===== config.mk =====
export PLATFORM = asap7
export DESIGN_NAME = actuator_power_scheduler
export DESIGN_NICKNAME = d
export VERILOG_FILES = /design/src/rtl/actuator_power_scheduler.sv
export SDC_FILE = /design/constraint.sdc
export NUM_CORES = 1
export LEC_CHECK = 0
export ABC_CLOCK_PERIOD_IN_PS = 270
export BUFFER_PORTS_ARGS = -buffer_cell BUFx2_ASAP7_75t_R
export CORE_MARGIN = 1
export CORE_UTILIZATION = 32
export CORNER = BC
export DETAILED_ROUTE_END_ITERATION = 10
export GPL_ROUTABILITY_DRIVEN = 0
export HOLD_SLACK_MARGIN = 2.0
export PLACE_DENSITY = 0.51
export SETUP_SLACK_MARGIN = 30.0
export SLEW_MARGIN = 20
export SYNTH_ARGS = -nofsm -noshare
export SYNTH_HDL_FRONTEND = slang
export SYNTH_SLANG_ARGS = --single-unit

===== constraint.sdc =====
# times in ps, capacitances in fF
create_clock -name clk -period 270 [get_ports clk]
set_input_delay 67.5 -clock clk [delete_from_list [all_inputs] [get_ports clk]]
set_output_delay 67.5 -clock clk [all_outputs]
set_load 5 [all_outputs]

===== src/rtl/actuator_power_scheduler.sv =====
// Actuator power scheduler: drives home-actuator relays from level requests.
// It caps how many relays may be energised at once, spaces switch-on events
// so their inrush currents do not overlap, and holds each relay on for a
// minimum time so that a chattering request cannot toggle it rapidly.
module actuator_power_scheduler #(
  parameter int N_ACT      = 4,
  parameter int MAX_ON     = 2,
  parameter int GAP_CYC    = 16,
  parameter int MIN_ON_CYC = 32
) (
  input  logic                       clk,
  input  logic                       rst_n,
  input  logic                       enable,
  input  logic [N_ACT-1:0]           req,
  output logic [N_ACT-1:0]           relay_on,
  output logic                       grant_pls,
  output logic [$clog2(N_ACT)-1:0]   grant_idx,
  output logic [N_ACT-1:0]           denied,
  output logic [$clog2(N_ACT+1)-1:0] on_count,
  output logic                       holdoff
);

  localparam int IDX_W = $clog2(N_ACT);
  localparam int CNT_W = $clog2(N_ACT + 1);
  localparam int GAP_W = (GAP_CYC > 1) ? $clog2(GAP_CYC) : 1;
  localparam int TMR_W = $clog2(MIN_ON_CYC + 1);

  typedef enum logic {
    IDLE = 1'b0,
    GAP  = 1'b1
  } state_t;

  state_t                        state_q, state_d;
  logic [GAP_W-1:0]              gap_cnt_q, gap_cnt_d;
  logic [N_ACT-1:0]              relay_on_q, relay_on_d;
  logic                          grant_pls_q, grant_pls_d;
  logic [IDX_W-1:0]              grant_idx_q, grant_idx_d;
  logic [N_ACT-1:0]              denied_q, denied_d;
  logic [CNT_W-1:0]              on_count_q, on_count_d;
  logic                          holdoff_q, holdoff_d;
  logic [N_ACT-1:0][TMR_W-1:0]   timer_q, timer_d;

  logic [N_ACT-1:0]              release_vec;
  logic [N_ACT-1:0]              grant_vec;
  logic                          grant_found;
  logic [IDX_W-1:0]              grant_sel;

  // A relay may drop once its request is gone and its minimum on-time has elapsed.
  always_comb begin
    release_vec = '0;
    for (int i = 0; i < N_ACT; i++) begin
      release_vec[i] = relay_on_q[i] & ~req[i] & (timer_q[i] >= TMR_W'(MIN_ON_CYC));
    end
  end

  // Pick the lowest-index pending request when idle and below the cap (pre-release count).
  always_comb begin
    grant_vec   = '0;
    grant_found = 1'b0;
    grant_sel   = '0;
    if (enable && (state_q == IDLE) && (on_count_q < CNT_W'(MAX_ON))) begin
      for (int i = 0; i < N_ACT; i++) begin
        if (!grant_found && req[i] && !relay_on_q[i]) begin
          grant_vec[i] = 1'b1;
          grant_found  = 1'b1;
          grant_sel    = IDX_W'(i);
        end
      end
    end
  end

  // Next-state logic for the FSM, relay vector and the registered status outputs.
  always_comb begin
    state_d     = state_q;
    gap_cnt_d   = gap_cnt_q;
    grant_pls_d = 1'b0;
    grant_idx_d = grant_idx_q;
    relay_on_d  = (relay_on_q & ~release_vec) | grant_vec;

    if (!enable) begin
      relay_on_d = '0;
      state_d    = IDLE;
      gap_cnt_d  = '0;
    end else begin
      case (state_q)
        IDLE: begin
          if (grant_found) begin
            state_d     = GAP;
            gap_cnt_d   = GAP_W'(GAP_CYC - 1);
            grant_pls_d = 1'b1;
            grant_idx_d = grant_sel;
          end
        end
        GAP: begin
          if (gap_cnt_q == '0) begin
            state_d = IDLE;
          end else begin
            gap_cnt_d = gap_cnt_q - GAP_W'(1);
          end
        end
        default: begin
          state_d   = IDLE;
          gap_cnt_d = '0;
        end
      endcase
    end

    holdoff_d  = (state_d == GAP);
    denied_d   = req & ~relay_on_d;
    on_count_d = '0;
    for (int i = 0; i < N_ACT; i++) begin
      on_count_d = on_count_d + CNT_W'(relay_on_d[i]);
    end
  end

  // On-timers restart at grant, count while the relay is on and saturate at the minimum.
  always_comb begin
    timer_d = timer_q;
    for (int i = 0; i < N_ACT; i++) begin
      if (!relay_on_d[i] || grant_vec[i]) begin
        timer_d[i] = '0;
      end else if (timer_q[i] < TMR_W'(MIN_ON_CYC)) begin
        timer_d[i] = timer_q[i] + TMR_W'(1);
      end
    end
  end

  // All state and outputs are registered; reset clears everything immediately.
  always_ff @(posedge clk or negedge rst_n) begin
    if (!rst_n) begin
      state_q     <= IDLE;
      gap_cnt_q   <= '0;
      relay_on_q  <= '0;
      grant_pls_q <= 1'b0;
      grant_idx_q <= '0;
      denied_q    <= '0;
      on_count_q  <= '0;
      holdoff_q   <= 1'b0;
      timer_q     <= '0;
    end else begin
      state_q     <= state_d;
      gap_cnt_q   <= gap_cnt_d;
      relay_on_q  <= relay_on_d;
      grant_pls_q <= grant_pls_d;
      grant_idx_q <= grant_idx_d;
      denied_q    <= denied_d;
      on_count_q  <= on_count_d;
      holdoff_q   <= holdoff_d;
      timer_q     <= timer_d;
    end
  end

  assign relay_on  = relay_on_q;
  assign grant_pls = grant_pls_q;
  assign grant_idx = grant_idx_q;
  assign denied    = denied_q;
  assign on_count  = on_count_q;
  assign holdoff   = holdoff_q;

endmodule


==> results of run 1 <==
==> final cells by class <==
class	count	area, um2	area share
clock buffer	6	0.5978	0.01640
clock inverter	2	0.1750	0.004800
inverter	28	1.225	0.03360
multi-input combinational	113	12.17	0.3340
sequential	43	16.30	0.4472
tap	70	2.041	0.05600
tie	43	1.881	0.05160
timing repair buffer	27	2.056	0.05640
==> tightest hold or removal path, cell delays in order <==
cell,delay [ps]
BUFx2,14
INVx1,7
NOR2x1,9
==> through the flow <==
step	power [mW]	setup TNS, ps	utilization	area (um2)
finish	0.5469	0	0.3990	36.45
floorplan	0.3742	0	-	31.94
global route	0.5685	0	0.3990	36.45
global placement	0.4081	-1.470	0.3877	35.41
CTS	0.5504	0	0.3971	36.28
detailed placement	0.4083	-6.282	0.3877	35.41
==> path summary, 6_finish.rpt <==
check,cells past startpoint,to,slack [ps],start
setup / recovery,8,on_count[1],35,holdoff
hold / removal,3,denied[3],41,req[3]
setup reg to reg,8,on_count[1],35,holdoff
hold reg to reg,1,timer_q[17],47,timer_q[17]
max in group asynchronous,1,grant_idx[1],194,rst_n
min in group asynchronous,1,timer_q[9],49,rst_n
==> registers in the layout, summed over array words and instances (netlist names) <==
register   count
on_count       3
denied         4
gap_cnt_q      4
holdoff        1
relay_on       4
grant_pls      1
timer_q       24
grant_idx      2
==> layer usage <==
layer	up-vias	GRT usage	routed length, um
M7	-	0	0
M3	62	0.08391	229
M1	725	-	-
M5	0	0.01400	11
M6	0	0	0
M2	1057	0.1098	212
M4	14	0.01734	34
==> timing repair <==
action | 4_1_cts | 5_1_grt
pin swaps | 1 | 4
gates resized for setup | 0 | 0
setup buffers | 1 | 2
hold buffers | 0 | 0
setup endpoints to repair | 1 | 1
==> kinds of logic (layout without fill, tap and decap cells) <==
group | Yosys count | count (layout) | share of synthesized area
AOI/OAI and AO/OA | 35 | 35 | 0.1303
xor gates and xnor gates | 13 | 13 | 0.06973
adders and majority gates | 1 | 1 | 0.006780
buffers and inverters | 31 | 63 | 0.05278
DFF | 43 | 43 | 0.5414
other | 1 | 43 | 0.001453
and+or+nand+nor | 64 | 64 | 0.1976
==> layout by cell type (no fill, tap or decap), types with 5 or more instances in the layout <==
cell type / synthesis / routed
AND3x1: 16 / 16
OAI21x1: 6 / 6
OA21x2: 13 / 13
TIEHIx1: 1 / 43
XOR2x2: 5 / 5
OR3x1: 6 / 6
DFFASRHQNx1: 43 / 43
BUFx3: 0 / 6
NAND2x1: 8 / 8
AND2x2: 12 / 12
XNOR2x2: 7 / 7
INVx1: 28 / 28
OR5x1: 5 / 5
NOR2x1: 8 / 8
BUFx2: 1 / 26
==> report_power, final <==
group	switching [mW]	total (mW)	internal [mW]	leakage [nW]
registers	0.0214	0.214	0.193	4.49
logic	0.0999	0.191	0.0914	10.5
clock network	0.0853	0.141	0.0560	0.576
total	0.207	0.547	0.340	15.6
==> key figures, run 1 <==
Status
  – Outcome: finished clean

Global route
  – Total gr overflow: 0
  – First-pass GRT wire length: 808 um
  – Vias in the first global route: 1722
  – GRT Util Overall: 0.04562
  – Pin count of the biggest net entering global routing: 44

Logic synthesis
  – Most frequent cell after synthesis: DFFASRHQNx1
  – Sequential fraction of the synthesis area: 0.5414
  – Synth top cells by count: DFFASRHQNx1 (43), INVx1 (28), AND3x1 (16)
  – Yosys warning count: 1
  – Cells after synthesis: 188
  – Synth Cell Area: 30.11 um2
  – Flop and latch count out of synthesis: 43
  – Avg Cell Area, Syn: 0.1601 um2
  – Cell taking the most area after synthesis: DFFASRHQNx1
  – Most area-consuming cells after synthesis: DFFASRHQNx1 (54%), AND3x1 (4.6%), OA21x2 (4.4%)
  – Ys async rst share: 1.000
  – Distinct cells, synth: 29
  – Share of the synthesized area in the top cell type: 0.5414
  – Top_reg_cell synth: DFFASRHQNx1

Clock tree
  – CTS max path bufs: 2
  – Clock sink count: 43
  – Htree depth: 2
  – CTS tree: done
  – Worst-Skew Late Latency: 42 ps
  – Clock transition at path regs: 33 ps
  – Clk root buf: BUFx2
  – Cts bufs inserted: 5

Drt
  – Detail-routed via count per cell: 5.596
  – Drt first pass iters: 2
  – DR iter-0 viols: 28
  – Routed Antenna Nets: 0
  – Final wirelength: 487 um
  – Drt wl/cell: 1.467 um
  – Vias: 1858
  – DRC violations left: 0

Cells and area
  – Area delta synth->final: 21.06%
  – Nets: 269
  – Non-Filler Instances: 332
  – Filler cell count: 480
  – Share of cells above drive strength 1: 0.3092
  – Antenna cells: 0

Critical path
  – Crit end category: flop
  – Critical Path RT: 302 ps
  – Most Frequent Cell on Critical Path: AND4x2
  – Startpoint types: flop
  – CP Cell Sequence: AND4x2, AND4x2, OA21x2, FAx1, BUFx3, NOR2x1, AND2x2, XNOR2x2
  – Slowest CP cell: DFFASRHQNx1
  – Critical path class: reg -> reg
  – Bufs and invs on worst path: 1
  – Worst Path Arrival: 267 ps
  – CP Max Fanout: 6
  – Crit path largest cell delay: 48 ps
  – Critical path's top delay family: simple AND/OR/NAND/NOR gates

Power and ir drop
  – PwrDens: 15010 nW/um2
  – Static leakage: 15.61 nW
  – Worst vdd ir: 3.887 mV

STA
  – Fin. max-slew vios: 0
  – Skew final: 5.361 ps
  – Fin crit share: 0.8704
  – RSZ-0062 raised after global routing: false
  – Fin crit period: 235.0 ps
  – Worst slew pin tran: 139.8 ps
  – Final hold vios: 0
  – Final setup vio count: 0
  – Hold_ws: 40.56 ps
  – Max-slew headroom: 0.5631
  – Final worst setup slack: 34.99 ps
  – F_max: 4255 MHz

Die
  – IO Pins: 22
  – Initial core utilization: 0.3296
  – Cell Rows: 35
  – CORE AREA: 91.34 um2
  – Die area: 136.9 um2
  – Die height: 11.70 um
  – Die Wd: 11.70 um

Placed design
  – HPWL after DPL: 353.6 um
  – Pre-CTS WS: -6.282 ps
  – Placed Cells: 321
  – PortBufs: 21

Flow run
  – MaxCap Viol Count: 0

Min path
  – Worst Hold Class: in -> reg
(Power assumes the default switching activity.)
==> run 2, diff against run 1 <==
CORE_UTILIZATION = 53   (was 32)
PLACE_DENSITY = 0.76   (was 0.51)
==> run 2 against run 1 <==
Compared with the run above: largest power group unchanged; first-iteration DRC count is 110% higher; total power is 0.88% lower; fmax is 0.24% lower; core utilization is 26 points higher; cell area is 1.5% lower; final cell count is 5.1% lower.
==> key figures, run 2 (synthesis gave the netlist of run 1 again) <==
Status
  – Outcome: finished clean

Critical path
  – Startpoint types: flop
  – CP Max Fanout: 4
  – Crit end category: flop
  – Critical Path RT: 297 ps
  – Worst Path Arrival: 262 ps
  – Critical path class: reg -> reg

STA
  – RSZ-0062 raised after global routing: false
  – Skew final: 4.259 ps
  – Fin. max-slew vios: 0
  – Worst slew pin tran: 144.0 ps
  – Max-slew headroom: 0.5501
  – Final hold vios: 0
  – F_max: 4245 MHz
  – Setup TNS after final layout: 0 ps
  – Final setup vio count: 0
  – Fin crit share: 0.8725
  – Fin crit period: 235.6 ps

Die
  – CORE AREA: 54.72 um2
  – Cell Rows: 27
  – IO Pins: 22
  – Initial core utilization: 0.5502
  – Die height: 9.537 um
  – Die Wd: 9.537 um
  – Die area: 90.95 um2

Clock tree
  – CTS tree: done
  – Htree depth: 2
  – Cts bufs inserted: 5
  – Worst-Skew Late Latency: 40 ps
  – Post-cts gate resize count: 0
  – Clock sink count: 43
  – Clk root buf: BUFx2
  – CTS max path bufs: 2
  – Clock transition at path regs: 27 ps

Cells and area
  – Max FFs per register: 24
  – Filler cell count: 298
  – Antenna cells: 0
  – Final core utilization: 0.6563
  – Share of cells above drive strength 1: 0.3065
  – Biggest register: timer_q
  – Commonest cells after routing, fill and taps aside: DFFASRHQNx1 (43), TIEHIx1 (43), INVx1 (28)
  – Area delta synth->final: 19.27%
  – Nets: 268

Global route
  – GRT Util Overall: 0.06495
  – Total gr overflow: 0
  – Pin count of the biggest net entering global routing: 44
  – Vias in the first global route: 1734
  – First-pass GRT wire length: 756 um

Drt
  – Detail-routed via count per cell: 5.844
  – DR iter-0 viols: 60
  – Final wirelength: 438 um
  – Drt first pass iters: 2
  – Routed Antenna Nets: 0
  – DRC violations left: 0
  – Vias: 1841
  – Drt wl/cell: 1.390 um

Flow run
  – MaxCap Viol Count: 0

Power and ir drop
  – Static leakage: 15.51 nW
  – Worst vdd ir: 3.290 mV
  – PwrDens: 15100 nW/um2

Placed design
  – PortBufs: 21
  – HPWL after DPL: 327.5 um

Min path
  – Worst Hold Class: in -> reg
## run 2: changes by cell type in the layout (fill, tap and decap cells not counted)
cell    before  now
BUFx8        0    2
BUFx12       1    0
BUFx2       26   27
BUFx3        6    5
INVx3        1    0
INVx5        1    0
## run 2: layout make-up
cell class | count | area [um2] | share of cell area
tie | 43 | 1.881 | 0.05238
inverter | 28 | 1.225 | 0.03410
sequential | 43 | 16.30 | 0.4539
multi-input combinational | 113 | 12.17 | 0.3390
tap | 54 | 1.575 | 0.04385
clock buffer | 8 | 0.7873 | 0.02192
timing repair buffer | 26 | 1.968 | 0.05481
## run 2: worst max-delay path: stages (launching register included)
cell and delay, ps:
DFFASRHQNx1 46, AND4x2 32, AND4x2 26, OA21x2 21, FAx1 45, NOR2x1 15
AND2x2 18, XNOR2x2 20
## run 2: path summary, 6_finish.rpt
check	start	cells past startpoint	slack [ps]	endpoint
setup / recovery	holdoff	7	34	on_count[1]
hold / removal	req[2]	3	42	denied[2]
setup reg to reg	holdoff	7	34	on_count[1]
hold reg to reg	grant_idx[1]	3	47	grant_idx[1]
max in group asynchronous	rst_n	1	189	on_count[1]
min in group asynchronous	rst_n	1	47	timer_q[8]
## run 2: routing by layer
metal	global-route usage	routed length, um	vias up
M7	0	0	-
M6	0	0	0
M5	0.02495	13	0
M4	0.02021	36	15
M3	0.1274	216	84
M2	0.1466	171	1020
M1	-	-	722
## run 2: metrics by stage
| step | total power [mW] | setup WS, ps | hold slack, ps | area [um2] | cells |
|---|---|---|---|---|---|
| finish | 0.5421 | 34.42 | 42.49 | 35.91 | 315 |
| global route | 0.5598 | 30.61 | 40.86 | 35.91 | 315 |
| CTS | 0.5432 | 32.41 | 41.59 | 35.82 | 314 |
| detailed placement | 0.4091 | 0.9558 | 46.59 | 35.04 | 306 |
| global placement | 0.4083 | 5.920 | 46.47 | 35.04 | 306 |
| floorplan | 0.3742 | 3.386 | 44.91 | 31.94 | 230 |
## run 2: where the power goes
group / internal [mW] / switching, mW
Combinational: 0.0914 / 0.100
Sequential: 0.193 / 0.0215
Clock: 0.0630 / 0.0733
## run 2: timing repair
item,in CTS,in global routing
setup buffers,0,1
setup endpoints to repair,0,1
hold endpoints to repair,0,0
hold buffers,0,0
